<file path="src/rtl/rpn_pkg.sv">
// Shared types for the RPN stack sequencer: opcodes, FSM states, default widths.
package rpn_pkg;

  localparam int RPN_DW    = 23;
  localparam int RPN_DEPTH = 128;

  typedef enum logic [1:0] {
    OP_ADD = 2'b00,
    OP_SUB = 2'b01,
    OP_MUL = 2'b10,
    OP_END = 2'b11
  } opcode_t;

  typedef enum logic [2:0] {
    ST_IDLE   = 3'd0,
    ST_POP_A  = 3'd1,
    ST_PUSH_R = 3'd2,
    ST_FIN    = 3'd3,
    ST_ERR    = 3'd4
  } state_t;

endpackage

</file>
<file path="src/rtl/rpn_stack_ctrl_if.sv">
// Token stream into the RPN sequencer (valid/ready handshake).
interface rpn_stack_ctrl_if #(
  parameter int DW = rpn_pkg::RPN_DW
) ();

  logic          tok_valid;
  logic          tok_ready;
  logic          tok_is_op;
  logic [DW-1:0] tok_data;

  modport master (output tok_valid, output tok_is_op, output tok_data, input tok_ready);
  modport slave  (input tok_valid, input tok_is_op, input tok_data, output tok_ready);

endinterface

</file>
<file path="src/rtl/rpn_alu.sv">
// Combinational RPN arithmetic, two's-complement wrap to DW bits.
// Multiply is only present when RPN_MUL_EN is defined.
module rpn_alu
  import rpn_pkg::*;
#(
  parameter int DW = RPN_DW
) (
  input  logic [DW-1:0] a,
  input  logic [DW-1:0] b,
  input  opcode_t       op,
  output logic [DW-1:0] y
);

  logic signed [DW-1:0] sa;
  logic signed [DW-1:0] sb;

  function automatic logic signed [DW-1:0] wrap_dw(input logic signed [2*DW-1:0] v);
    return v[DW-1:0];
  endfunction

  assign sa = a;
  assign sb = b;

  always_comb begin
    y = '0;
    case (op)
      OP_ADD: y = wrap_dw((2*DW)'(sa) + (2*DW)'(sb));
      OP_SUB: y = wrap_dw((2*DW)'(sa) - (2*DW)'(sb));
`ifdef RPN_MUL_EN
      OP_MUL: y = wrap_dw((2*DW)'(sa) * (2*DW)'(sb));
`endif
      default: y = '0;
    endcase
  end

endmodule

</file>
<file path="src/rtl/rpn_stack_ctrl.sv">
// RPN expression sequencer driving an external LIFO's push/pop pins.
// RPN_MUL_EN enables opcode 10 (multiply); otherwise it is an illegal token.
module rpn_stack_ctrl
  import rpn_pkg::*;
#(
  parameter int DW    = RPN_DW,
  parameter int DEPTH = RPN_DEPTH
) (
  input  logic                     clk,
  input  logic                     rst,
  rpn_stack_ctrl_if.slave          tok_if,
  output logic [DW-1:0]            stk_in,
  output logic                     stk_push,
  output logic                     stk_pop,
  output logic                     stk_top,
  input  logic [DW-1:0]            stk_dout,
  output logic                     res_valid,
  output logic [DW-1:0]            res_data,
  output logic                     err,
  output logic [$clog2(DEPTH):0]   depth
);

  localparam int DEPTH_W = $clog2(DEPTH) + 1;
  localparam logic [DEPTH_W-1:0] DEPTH_MAX = DEPTH_W'(DEPTH);
  localparam logic [DEPTH_W-1:0] ONE       = DEPTH_W'(1);
  localparam logic [DEPTH_W-1:0] TWO       = DEPTH_W'(2);
`ifdef RPN_MUL_EN
  localparam bit MUL_OK = 1'b1;
`else
  localparam bit MUL_OK = 1'b0;
`endif

  state_t               state, state_nx;
  logic [DEPTH_W-1:0]   depth_nx;
  opcode_t              opc;
  opcode_t              op_p0;
  logic [DW-1:0]        b_p1;
  logic [DW-1:0]        alu_y;
  logic                 op_ld;
  logic                 b_ld;

  rpn_alu #(.DW(DW)) u_alu (
    .a  (stk_dout),
    .b  (b_p1),
    .op (op_p0),
    .y  (alu_y)
  );

  assign stk_top = 1'b0;
  assign err     = (state == ST_ERR);

  // Strobes are gated by rst so the stack sees nothing while reset is held.
  always_comb begin
    state_nx         = state;
    depth_nx         = depth;
    tok_if.tok_ready = 1'b0;
    stk_push         = 1'b0;
    stk_pop          = 1'b0;
    stk_in           = '0;
    op_ld            = 1'b0;
    b_ld             = 1'b0;
    opc              = opcode_t'(tok_if.tok_data[1:0]);
    case (state)
      ST_IDLE: begin
        tok_if.tok_ready = !rst;
        if (tok_if.tok_valid && !rst) begin
          if (!tok_if.tok_is_op) begin
            if (depth == DEPTH_MAX) begin
              state_nx = ST_ERR;
            end else begin
              stk_push = 1'b1;
              stk_in   = tok_if.tok_data;
              depth_nx = depth + ONE;
            end
          end else if (opc == OP_END) begin
            if (depth != ONE) begin
              state_nx = ST_ERR;
            end else begin
              stk_pop  = 1'b1;
              depth_nx = depth - ONE;
              state_nx = ST_FIN;
            end
          end else if ((opc == OP_MUL && !MUL_OK) || depth < TWO) begin
            state_nx = ST_ERR;
          end else begin
            stk_pop  = 1'b1;
            op_ld    = 1'b1;
            depth_nx = depth - ONE;
            state_nx = ST_POP_A;
          end
        end
      end
      ST_POP_A: begin
        b_ld     = 1'b1;
        stk_pop  = !rst;
        depth_nx = depth - ONE;
        state_nx = ST_PUSH_R;
      end
      ST_PUSH_R: begin
        stk_in   = alu_y;
        stk_push = !rst;
        depth_nx = depth + ONE;
        state_nx = ST_IDLE;
      end
      ST_FIN: begin
        state_nx = ST_IDLE;
      end
      ST_ERR: begin
        tok_if.tok_ready = !rst;
      end
      default: begin
        state_nx = ST_IDLE;
      end
    endcase
  end

  // Control and result registers.
  always_ff @(posedge clk or posedge rst) begin
    if (rst) begin
      state     <= ST_IDLE;
      depth     <= '0;
      res_valid <= 1'b0;
      res_data  <= '0;
    end else begin
      state     <= state_nx;
      depth     <= depth_nx;
      res_valid <= (state == ST_FIN);
      if (state == ST_FIN) begin
        res_data <= stk_dout;
      end
    end
  end

  // Operand/opcode capture: p0 at operator accept, p1 when b returns from the stack.
  always_ff @(posedge clk) begin
    if (op_ld) begin
      op_p0 <= opc;
    end
    if (b_ld) begin
      b_p1 <= stk_dout;
    end
  end

endmodule

</file>
<file path="src/flat_wrapper.sv">
// flat-port wrapper written by rule: the top's interface ports become plain ports
module rpn_stack_ctrl_flat import rpn_pkg::*;
#(
  parameter int DW    = RPN_DW,
  parameter int DEPTH = RPN_DEPTH
)
  (clk, rst, stk_in, stk_push, stk_pop, stk_top, stk_dout, res_valid, res_data, err, depth, tok_if_tok_valid, tok_if_tok_is_op, tok_if_tok_data, tok_if_tok_ready);
  rpn_stack_ctrl_if #(.DW(DW)) tok_if_i ();
  input  logic clk;
  input  logic rst;
  output logic [DW-1:0] stk_in;
  output logic stk_push;
  output logic stk_pop;
  output logic stk_top;
  input  logic [DW-1:0] stk_dout;
  output logic res_valid;
  output logic [DW-1:0] res_data;
  output logic err;
  output logic [$clog2(DEPTH):0] depth;
  input wire logic [$bits(tok_if_i.tok_valid)-1:0] tok_if_tok_valid;
  input wire logic [$bits(tok_if_i.tok_is_op)-1:0] tok_if_tok_is_op;
  input wire logic [$bits(tok_if_i.tok_data)-1:0] tok_if_tok_data;
  output wire logic [$bits(tok_if_i.tok_ready)-1:0] tok_if_tok_ready;
  assign tok_if_i.tok_valid = tok_if_tok_valid;
  assign tok_if_i.tok_is_op = tok_if_tok_is_op;
  assign tok_if_i.tok_data = tok_if_tok_data;
  assign tok_if_tok_ready = tok_if_i.tok_ready;
  rpn_stack_ctrl #(.DW(DW), .DEPTH(DEPTH)) u_core (.clk(clk), .rst(rst), .tok_if(tok_if_i), .stk_in(stk_in), .stk_push(stk_push), .stk_pop(stk_pop), .stk_top(stk_top), .stk_dout(stk_dout), .res_valid(res_valid), .res_data(res_data), .err(err), .depth(depth));
endmodule
</file>
<file path="config.mk">
export PLATFORM = asap7
export DESIGN_NAME = rpn_stack_ctrl_flat
export DESIGN_NICKNAME = d
export VERILOG_FILES = /design/src/rtl/rpn_pkg.sv /design/src/rtl/rpn_stack_ctrl_if.sv /design/src/rtl/rpn_alu.sv /design/src/rtl/rpn_stack_ctrl.sv /design/src/flat_wrapper.sv
export SDC_FILE = /design/constraint.sdc
export NUM_CORES = 1
export LEC_CHECK = 0
export BUFFER_PORTS_ARGS = -buffer_cell BUFx4_ASAP7_75t_R
export CAP_MARGIN = 40
export CORE_MARGIN = 3
export CORE_UTILIZATION = 55
export CORNER = BC
export CTS_BUF_LIST = BUFx8_ASAP7_75t_R
export DETAILED_ROUTE_END_ITERATION = 8
export GPL_TIMING_DRIVEN = 0
export PLACE_DENSITY = 0.8
export SETUP_SLACK_MARGIN = 20.0
export SLEW_MARGIN = 10
export SYNTH_ARGS = -nofsm -noshare
export SYNTH_HDL_FRONTEND = slang
export SYNTH_SLANG_ARGS = --single-unit
</file>
<file path="constraint.sdc">
# times in ps, capacitances in fF
create_clock -name clk -period 828 [get_ports clk]
set_input_delay 82.8 -clock clk [delete_from_list [all_inputs] [get_ports clk]]
set_output_delay 82.8 -clock clk [all_outputs]
set_load 2 [all_outputs]
</file>
==> metrics.csv, run 1 <==
stage;metric;value;unit
power_and_ir_drop;cellPowerDensity;2490;mW/mm^2
worst_setup_path;crit_chain;AND4x2, BUFx6f, AND5x2, AO21x1, XNOR2x2, XNOR2x2, AND2x2, AO21x1, AO21x1, AO21x2, XOR2x1, AO32x1, BUFx4;
clock_network;cts-resized-gates;0;
logic_synthesis;synth.top_cell.area_share;17.1;%
clock_network;htree_levels;3;
logic_synthesis;synth_top_area_cell;DFFASRHQNx1;
route;wirelength;1990;um
clock_network;clockRootBuffer;BUFx8;
grt;grt_pass1_wl;3010;um
power_and_ir_drop;p_leak;70.6;nW
timing;hold_viol;0;
min_path;min_path_cells;2;
timing;min_period;495;ps
floorplan;io_pins;110;
logic_synthesis;synth.yosys.seq_area_share;26.5;%
clock_network;clkSinkCount;60;
place;place.gp.congestion;0.559;
clock_network;cts_buffers;9;
clock_network;cts.path.max_buffers;2;
logic_synthesis;synth_cells;620;
worst_setup_path;required;745;ps
worst_setup_path;crit_buf_inv;2;
status;status;finished clean;
logic_synthesis;synth_top_flop_cell;DFFASRHQNx1;
grt;track_usage;7.29;%
worst_setup_path;end_kind;primary output;
min_path;min_path_type;flip-flop to flip-flop;
clock_network;clkSlewWorstSetupHoldPaths;11;ps
place;pre_cts_ws;378;ps
clock_network;clock_latency;41;ps
timing;drv_slew;0;
logic_synthesis;synthTopCellsByCount;OA21x2 (76), INVx1 (60), NAND2x1 (40), AO21x1 (37), XNOR2x2 (36);
worst_setup_path;cp.depth;13;
worst_setup_path;cp_slowest_cell;DFFHQNx1;
logic_synthesis;synthesis.area;77.6;sq um
route;m3_length;928;um
timing;fin_crit_sh;59.8;%
worst_setup_path;rr_worst_depth;12;
timing;timing.slew.headroom;78.6;%
route;wire_per_inst;2.31;um
floorplan;core;137;sq um
timing;worst-slew-pin-transition;68.4;ps
power_and_ir_drop;power.total;237;uW
job;cap_violations;0;
route;drc;0;
route;wl_m4;264;um
timing;fin_ws;333;ps
route;drt_iter0_markers;160;
cells_and_area;final.fill_count;768;
logic_synthesis;postSynthAreaPerCell;0.125;sq um
worst_setup_path;crit_fanout;10;
logic_synthesis;ys_top_cells_by_area;DFFASRHQNx1 (17%), OA21x2 (10%), DFFHQNx1 (9.4%);
route;firstDrtPassIters;4;
logic_synthesis;ys_types;51;
cells_and_area;final_nets;822;
cells_and_area;syn2layout_area_growth;22.4;%
clock_network;cts_tree;done;
logic_synthesis;yosysMostFrequentCell;OA21x2;
timing;fmax;2.02;GHz
worst_setup_path;critPathKind;flip-flop to primary output;
grt;gr-total-overflow;0;
worst_setup_path;critPathArrivalTime;413;ps
floorplan;start_util;56.5;%
timing;rsz0062_at_grt;no;
grt;grt_pass1_vias;5740;
worst_setup_path;critPathMostFrequentCell;AO21x1;
floorplan;die_h;17.9;um
worst_setup_path;cp-start-kind;flip-flop;
worst_setup_path;crit_family;compound AO/OA/AOI/OAI gates;
timing;setup_viol;0;
place;io_buffers;105;
logic_synthesis;async_reset_ff_share;58.3;%
cells_and_area;antennaDiodeCount;0;
floorplan;die_area;320;sq um
cells_and_area;drive_gt1_share;51.5;%
route;vias;6296;
logic_synthesis;ys_seq_elements;60;
worst_setup_path;critPathMaxStageDelay;54;ps
route;ant_nets;0;
route;wl_m2;694;um
floorplan;die_x;17.9;um
timing;skew;2.51;ps
floorplan;placementRows;43;
clock_network;ctsHoldBuffers;0;
clock_network;cts_setup_buffers;0;
grt;grt_max_degree;21;
place;dp.final_hpwl;1640;um
logic_synthesis;yosysWarnings;1;
power_and_ir_drop;irDropWorstVdd;0.00125;V
timing;fin_setup_tns;0;ps
route;via_per_inst;7.30;
worst register-to-register path, delay by kind of cell, from the launching register on:
family	cells	stage delay, ps
AO/OA/AOI/OAI	5	69
buffers and inverters	2	31
flip-flops	1	58
AND/OR/NAND/NOR	5	134
final timing paths:
| path | from | end | slack [ps] |
|---|---|---|---|
| setup / recovery | u_core.b_p1[1] | stk_in[18] | 333 |
| hold / removal | u_core.b_p1[22] | u_core.b_p1[22] | 48 |
| setup reg to reg | u_core.depth[1] | u_core.depth[6] | 522 |
| hold reg to reg | u_core.b_p1[22] | u_core.b_p1[22] | 48 |
| max in group asynchronous | rst | u_core.res_data[11] | 720 |
| min in group asynchronous | rst | u_core.state[0] | 61 |
area by class of cell:
type	count	area [sq um]	area share (%)
Inverter	60	2.62	2.76
Clock buffer	11	1.92	2.03
Tap cell	86	2.51	2.64
Timing Repair Buffer	107	11.1	11.7
Buffer	33	2.89	3.04
Multi-Input combinational cell	465	51.5	54.2
Tie cell	36	1.57	1.66
Sequential cell	60	20.6	21.6
Clock inverter	5	0.335	0.353
layout by cell type, fill, tap and decap left out, types with 13 or more instances in the layout:
master	n
AND2x2	30
AND3x1	23
AO21x1	37
AO32x1	28
BUFx2	24
BUFx4	105
BUFx8	13
DFFASRHQNx1	35
DFFHQNx1	25
INVx1	61
NAND2x1	40
NOR2x1	14
OA21x2	76
OR2x2	35
OR3x1	20
TIEHIx1	35
XNOR2x2	36
XOR2x2	25
per-stage QoR:
| step | utilization [%] | instance area [sq um] | std cells | hold slack (ps) |
|---|---|---|---|---|
| 3_3_place_gp | 67.2 | 92.3 | 845 | 46.3 |
| 5_1_grt | 69.2 | 95.0 | 863 | 49.6 |
| 6_report | 69.2 | 95.0 | 863 | 47.8 |
| 3_5_place_dp | 67.5 | 92.7 | 847 | 46.6 |
| 2_1_floorplan | - | 79.1 | 654 | 44.5 |
| 4_1_cts | 69.2 | 95.0 | 863 | 48.1 |
registers in the layout, summed over array words and instances, names as in the netlist:
name and flops:
u_core.state 3, u_core.res_valid 1, u_core.res_data 23, u_core.b_p1 23, u_core.depth 8, u_core.op_p0 2
cell families after synthesis:
logic type / count (synthesis) / synth area share, %
DFF: 60 / 26.5
other: 2 / 0.113
and+or+nand+nor: 204 / 24.8
xor gates and xnor gates: 64 / 13.3
buffers and inverters: 93 / 7.10
AOI/OAI and AO/OA: 189 / 26.9
adders and majority gates: 8 / 1.35
metal layers:
| layer | vias to the layer above | part of all wire, % | GRT usage (%) |
|---|---|---|---|
| M1 | 2444 | - | - |
| M2 | 3417 | 35 | 15.3 |
| M3 | 365 | 47 | 14.2 |
| M4 | 70 | 13 | 3.45 |
| M5 | 0 | 5.3 | 2.65 |
| M6 | 0 | 0 | 0 |
| M7 | - | 0 | 0 |
power by group:
group | total [mW] | internal (mW) | switching (mW)
sequential | 0.0852 | 0.0852 | 0.0000398
clock | 0.106 | 0.0622 | 0.0438
combinational | 0.0457 | 0.0250 | 0.0207
total | 0.237 | 0.172 | 0.0645
Power figures use the tool's default switching activity.
==> run 2, diff against run 1 <==
ABC_AREA = 1   (was default)
PLACE_DENSITY = 0.79   (was 0.8)
clock period = 465 ps   (was 828 ps; I/O delays follow)
==> metrics.csv, run 2 <==
stage;metric;value;unit;change
power_and_ir_drop;p_seq_share;14.8;%;-21 points
worst_setup_path;end_kind;primary output;;
grt;globalRoutem2Util;13.7;%;-1.5 points
timing;fmax;2.36;GHz;
power_and_ir_drop;swShare;52.0;%;+25 points
cells_and_area;drive_gt1_share;26.0;%;-25 points
cells_and_area;reg_top3;u_core.b_p1 (23), u_core.res_data (23), u_core.depth (8);;
timing;hold_ws;16.5;ps;-31.4 ps
worst_setup_path;required;419;ps;-327 ps
route;wire_per_inst;1.90;um;-18%
route;drt_iter0_markers;60;;-63%
worst_setup_path;crit_fanout;10;;unchanged
place;dp.final_hpwl;1730;um;+5.2%
worst_setup_path;crit_path_end;stk_in[19];;
logic_synthesis;synthesis.area;88.5;sq um;+14%
logic_synthesis;yosysWarnings;1;;unchanged
grt;grt_pass1_vias;6470;;+13%
worst_setup_path;cp_slowest_cell;DFFHQNx2;;
cells_and_area;final_nets;1003;;+22%
route;via_per_inst;6.46;;-11%
cells_and_area;final_cell_mix;INVx1 (131), NOR2x1 (112), BUFx4 (105);;
worst_setup_path;cp-start-kind;flip-flop;;
timing;setup_viol;0;;unchanged
job;cap_violations;0;;unchanged
clock_network;clkSlewWorstSetupHoldPaths;10;ps;about the same
grt;grt_pass1_wl;3140;um;+4.1%
floorplan;core;157;sq um;+14%
worst_setup_path;timing.critical_path.from;u_core.op_p0[1];;
min_path;min_path_type;input pin to asynchronous set/reset pin;;
power_and_ir_drop;p_leak;64.3;nW;-9.0%
logic_synthesis;async_reset_ff_share;58.3;%;unchanged
logic_synthesis;postSynthAreaPerCell;0.111;sq um;-11%
clock_network;ctsHoldBuffers;0;;unchanged
power_and_ir_drop;cellPowerDensity;19700;mW/mm^2;+690%
floorplan;die_x;18.7;um;+4.5%
floorplan;io_pins;110;;unchanged
grt;grt_max_degree;19;;-9.5%
worst_setup_path;rr_endpoint;u_core.depth[3];;
power_and_ir_drop;intPower;1.01;mW;+480%
route;drc;0;;unchanged
logic_synthesis;ys_seq_elements;60;;unchanged
logic_synthesis;synth_cells;797;;+29%
route;firstDrtPassIters;4;;unchanged
worst_setup_path;rr_worst_depth;8;;-4
logic_synthesis;synth_top_flop_cell;DFFASRHQNx1;;
logic_synthesis;synth_top_area_cell;DFFASRHQNx1;;
grt;gr-total-overflow;0;;unchanged
clock_network;clkSinkCount;60;;unchanged
status;status;finished clean;;
logic_synthesis;synthTopCellsByCount;INVx1 (130), NOR2x1 (112), NAND2x1 (104), AO21x1 (71), OAI21x1 (67);;
route;wirelength;2000;um;+0.10%
clock_network;cts_tree;done;;
timing;fin_setup_tns;0;ps;unchanged
timing;fin_crit_sh;91.3;%;
grt;use_m4;3.60;%;+0.14 points
power_and_ir_drop;combPwrFrac;76.3;%;+57 points
timing;drv_slew;0;;unchanged
place;io_buffers;105;;unchanged
grt;track_usage;6.95;%;-0.34 points
clock_network;clockRootBuffer;BUFx8;;
worst_setup_path;critPathMostFrequentCell;NAND2x1;;
cells_and_area;layout_commonest_cell;INVx1;;
grt;gr-max-usage-layer;M3;;
floorplan;start_util;56.4;%;-0.16 points
floorplan;die_area;349;sq um;+9.2%
cells_and_area;syn2layout_area_growth;20.4;%;
timing;min_period;424;ps;
timing;rsz0062_at_grt;no;;
logic_synthesis;ys_types;29;;-43%
cells_and_area;stdcell_count;1050;;+22%
power_and_ir_drop;pwr-share-clk;9.0;%;-36 points
logic_synthesis;ys_top_cells_by_area;DFFASRHQNx1 (15%), NOR2x1 (11%), NAND2x1 (10%);;
route;ant_nets;0;;unchanged
timing;timing.slew.headroom;83.4;%;+4.8 points
logic_synthesis;synth.top_cell.area_share;15.0;%;-2.1 points
logic_synthesis;yosysMostFrequentCell;INVx1;;
cells_and_area;antennaDiodeCount;0;;unchanged
worst_setup_path;critPathArrivalTime;378;ps;-35 ps
worst_setup_path;critPathKind;flip-flop to primary output;;
worst_setup_path;crit_chain;INVx1, NOR2x2, BUFx3, NOR2x1, INVx1, NAND2x1, NAND2x1, AOI21x1, NOR2x1, NAND2x1, INVx1, NAND3x1, NOR2x1, OAI21x1, NAND2x1, OAI21x1, BUFx4;;
clock_network;cts_buffers;9;;unchanged
place;dp_cells;1030;;+22%
timing;skew;2.04;ps;-0.469 ps
grt;use_m3;14.3;%;+0.14 points
timing;worst-slew-pin-transition;53.1;ps;-15.2 ps
timing;hold_viol;0;;unchanged
power_and_ir_drop;irDropWorstVdd;0.00447;V;+260%
worst_setup_path;r2r-start;u_core.state[1];;
clock_network;htree_levels;3;;unchanged
worst_setup_path;critPathMaxStageDelay;54;ps;about the same
route;vias;6787;;+7.8%
floorplan;placementRows;46;;+7.0%
worst_setup_path;ff2ff_setup_slack;211;ps;-312 ps
clock_network;clock_latency;40;ps;about the same
power_and_ir_drop;p_sw;1.09;mW;+1600%
floorplan;die_h;18.7;um;+4.5%
place;place.gp.congestion;0.577;;+3.1%
clock_network;cts.path.max_buffers;2;;unchanged
logic_synthesis;synth.yosys.seq_area_share;23.2;%;-3.2 points
## run 2: kinds of logic (layout without fill, tap and decap cells)
kind of cell | count (synthesis) | in the layout | share of synthesized area [%]
flip-flops | 60 | 60 | 23.2
XOR/XNOR | 28 | 28 | 5.11
other | 2 | 36 | 0.0989
AND/OR/NAND/NOR | 312 | 312 | 34.3
AO/OA/AOI/OAI | 226 | 226 | 27.3
buffers and inverters | 169 | 296 | 9.96
## run 2: timing repair
| item | CTS | global route |
|---|---|---|
| setup buffers | 0 | 4 |
| gates resized for setup | 0 | 1 |
| setup endpoints to repair | 0 | 3 |
| endpoints found under the hold margin | 0 | 0 |
## run 2: final cells by class
class                   count  area [sq um]
plain buffers              37          2.97
clock buffers              11          1.92
clock inverters             5         0.321
fillers                   920          50.4
inverters                 132          5.83
multi-input cells         566          59.0
flip-flops and latches     60          20.6
well taps                  92          2.68
tie cells                  36          1.57
repair buffers            111          11.6
## run 2: worst max-delay path, delay by kind of cell, from the launching register on
family	cells	cell delay (ps)
simple gates	9	148
buf+inv	5	91
flops	1	54
compound gates	3	38
## run 2: power groups by stage
stage / clock network [mW] / logic [mW] / registers [mW]
after floorplan: 0 / 1.41 / 0.307
after global placement: 0 / 1.57 / 0.313
after detailed placement: 0 / 1.59 / 0.314
after CTS: 0.189 / 1.59 / 0.310
after global routing: 0.195 / 1.67 / 0.314
final: 0.188 / 1.60 / 0.310
## run 2: through the flow
| stage | total power [mW] | setup WS (ps) | instance area, sq um | utilization, % |
|---|---|---|---|---|
| finish | 2.10 | 40.6 | 107 | 67.9 |
| global route | 2.18 | 23.3 | 107 | 67.9 |
| CTS | 2.09 | 32.2 | 106 | 67.6 |
| detailed placement | 1.90 | 76.3 | 104 | 66.2 |
| global placement | 1.89 | 78.1 | 103 | 65.8 |
| floorplan | 1.72 | 121 | 89.9 | - |
## run 2: worst min-delay path by stage
stage	startpoint	to	slack [ps]
finish	rst	u_core.depth[2]	16
global route	rst	u_core.depth[3]	16
CTS	rst	u_core.depth[2]	15
floorplan	u_core.op_p0[1]	u_core.op_p0[1]	47
global placement	u_core.b_p1[22]	u_core.b_p1[22]	52
detailed placement	u_core.res_data[19]	u_core.res_data[19]	53
## run 2: per-layer routing
layer,vias up,wire length (um)
M5,0,93
M4,67,221
M3,292,971
M7,-,0
M6,0,0
M2,3617,708
M1,2811,-
==> run 3, diff against run 2 <==
CTS_BUF_LIST = BUFx4_ASAP7_75t_R   (was BUFx8_ASAP7_75t_R)
==> metrics.csv, run 3 (synthesis gave the netlist of run 2 again) <==
stage;metric;value;unit;change
floorplan;core;157;sq um;unchanged
grt;track_usage;6.95;%;about the same
worst_setup_path;critPathArrivalTime;382;ps;+4 ps
worst_setup_path;end_kind;primary output;;
route;via_per_inst;6.44;;-0.41%
power_and_ir_drop;combPwrFrac;78.5;%;+2.2 points
power_and_ir_drop;p_seq_share;15.1;%;+0.3 points
timing;skew;3.38;ps;+1.34 ps
cells_and_area;layout_commonest_cell;INVx1;;
cells_and_area;final_cell_mix;INVx1 (130), BUFx4 (115), NOR2x1 (111);;
job;cap_violations;0;;unchanged
clock_network;cts_tree;done;;
floorplan;die_x;18.7;um;unchanged
timing;drv_slew;0;;unchanged
timing;worst-slew-pin-transition;52.2;ps;-0.914 ps
clock_network;ctsHoldBuffers;0;;unchanged
cells_and_area;final_nets;1005;;+0.20%
worst_setup_path;timing.critical_path.from;u_core.b_p1[1];;
min_path;min_path_type;input pin to asynchronous set/reset pin;;
route;firstDrtPassIters;4;;unchanged
cells_and_area;final.fill_count;915;;-0.54%
worst_setup_path;rr_worst_depth;8;;unchanged
power_and_ir_drop;power.total;2.04;mW;-2.7%
route;wl_m2;690;um;-2.5%
power_and_ir_drop;p_sw;1.09;mW;-0.30%
cells_and_area;drive_gt1_share;26.4;%;+0.36 points
cells_and_area;stdcell_count;1052;;+0.19%
clock_network;clockRootBuffer;BUFx4;;
clock_network;cts.path.max_buffers;2;;unchanged
route;wl_m4;235;um;+6.3%
power_and_ir_drop;swShare;53.3;%;+1.3 points
worst_setup_path;ff2ff_setup_slack;210;ps;about the same
worst_setup_path;r2r-start;u_core.state[1];;
floorplan;die_area;349;sq um;unchanged
timing;fin_crit_sh;92.2;%;+0.88 points
clock_network;clkSinkCount;60;;unchanged
cells_and_area;syn2layout_area_growth;19.7;%;
floorplan;io_pins;110;;unchanged
floorplan;start_util;56.4;%;unchanged
clock_network;clkSlewWorstSetupHoldPaths;16;ps;+5 ps
grt;grt_pass1_vias;6481;;+0.17%
worst_setup_path;crit_buf_inv;2;;-3
route;drc;0;;unchanged
floorplan;placementRows;46;;unchanged
place;dp.final_hpwl;1730;um;unchanged
power_and_ir_drop;p_leak;63.7;nW;-0.83%
timing;hold_viol;0;;unchanged
worst_setup_path;crit_chain;NAND2x2, NOR2x2, AOI21x1, BUFx6f, XNOR2x2, XOR2x2, NOR2x1, NAND3x1, NAND2x1, AOI21x1, NOR2x1, OAI21x1, NAND2x1, OAI21x1, BUFx4;;
timing;rsz0062_at_grt;no;;
worst_setup_path;cp.depth;15;;-2
route;drt_iter0_markers;72;;+20%
status;status;finished clean;;
grt;grt_max_degree;19;;unchanged
timing;fin_setup_tns;0;ps;unchanged
cells_and_area;fin_util;67.5;%;-0.38 points
place;place.gp.congestion;0.577;;unchanged
worst_setup_path;critPathKind;flip-flop to primary output;;
clock_network;cts_buffers;9;;unchanged
power_and_ir_drop;cellPowerDensity;19300;mW/mm^2;-2.2%
route;m3_length;972;um;+0.10%
clock_network;htree_levels;3;;unchanged
cells_and_area;antennaDiodeCount;0;;unchanged
timing;fmax;2.33;GHz;-0.96%
power_and_ir_drop;irDropWorstVdd;0.00442;V;-1.1%
worst_setup_path;crit_family;simple AND/OR/NAND/NOR gates;;
floorplan;die_h;18.7;um;unchanged
cells_and_area;reg_top3;u_core.b_p1 (23), u_core.res_data (23), u_core.depth (8);;
grt;grt_pass1_wl;3140;um;about the same
route;vias;6772;;-0.22%
timing;min_period;429;ps;+4.11 ps
worst_setup_path;crit_fanout;10;;unchanged
route;wirelength;2000;um;+0.15%
route;wire_per_inst;1.90;um;about the same
timing;timing.slew.headroom;83.7;%;+0.29 points
worst_setup_path;rr_endpoint;u_core.depth[3];;
worst_setup_path;critPathMaxStageDelay;54;ps;about the same
timing;setup_viol;0;;unchanged
worst_setup_path;cp-start-kind;flip-flop;;
place;io_buffers;105;;unchanged
power_and_ir_drop;intPower;952;uW;-5.3%
grt;gr-total-overflow;0;;unchanged
worst_setup_path;required;419;ps;about the same
clock_network;clock_latency;47;ps;+7 ps
worst_setup_path;cp_slowest_cell;DFFHQNx1;;
power_and_ir_drop;pwr-share-clk;6.4;%;-2.6 points
route;ant_nets;0;;unchanged
place;dp_cells;1030;;unchanged
## run 3: changes by cell type in the layout (fill, tap and decap cells not counted)
cell	before	now
BUFx8	11	0
BUFx4	105	115
NOR2x2	4	5
INVx1	131	130
BUFx3	12	14
INVx2	1	3
NOR2x1	112	111
## run 3: cell type report
type / count / area (sq um) / area share [%]
multi-input cells: 566 / 59.1 / 55.8
repair buffers: 113 / 11.8 / 11.1
well taps: 92 / 2.68 / 2.53
flip-flops and latches: 60 / 20.6 / 19.4
tie cells: 36 / 1.57 / 1.49
plain buffers: 37 / 2.97 / 2.81
inverters: 132 / 5.83 / 5.51
clock inverters: 6 / 0.394 / 0.372
clock buffers: 10 / 1.02 / 0.964
## run 3: metal layers
metal	vias up	GRT usage [%]	share of wire, %
M7	-	0	0
M5	0	2.14	5.0
M1	2815	-	-
M3	302	14.3	49
M6	0	0	0
M4	75	3.63	12
M2	3580	13.7	35
## run 3: how the worst max path moves through the flow
stage	to	slack, ps
floorplan	stk_in[18]	121
global placement	stk_in[18]	78
detailed placement	stk_in[18]	76
CTS	stk_in[18]	24
global route	stk_in[20]	21
finish	stk_in[20]	36
## run 3: what timing repair did
item,CTS,global route
setup buffers,0,6
resized for setup,0,2
setup endpoints to repair,0,7
## run 3: power groups by stage
stage          clock network [mW]  logic [mW]  registers (mW)
5_1_grt                     0.137        1.68           0.313
2_1_floorplan                   0        1.41           0.307
4_1_cts                     0.132        1.59           0.309
3_5_place_dp                    0        1.59           0.314
6_report                    0.131        1.60           0.308
3_3_place_gp                    0        1.57           0.313
## run 3: metrics by stage
stage	instance area (sq um)	hold slack, ps	setup slack [ps]
final	106	8.56	36.5
after global routing	106	7.60	20.8
after CTS	105	7.41	24.2
after detailed placement	104	52.8	76.3
after global placement	103	52.1	78.1
after floorplan	89.9	46.9	121
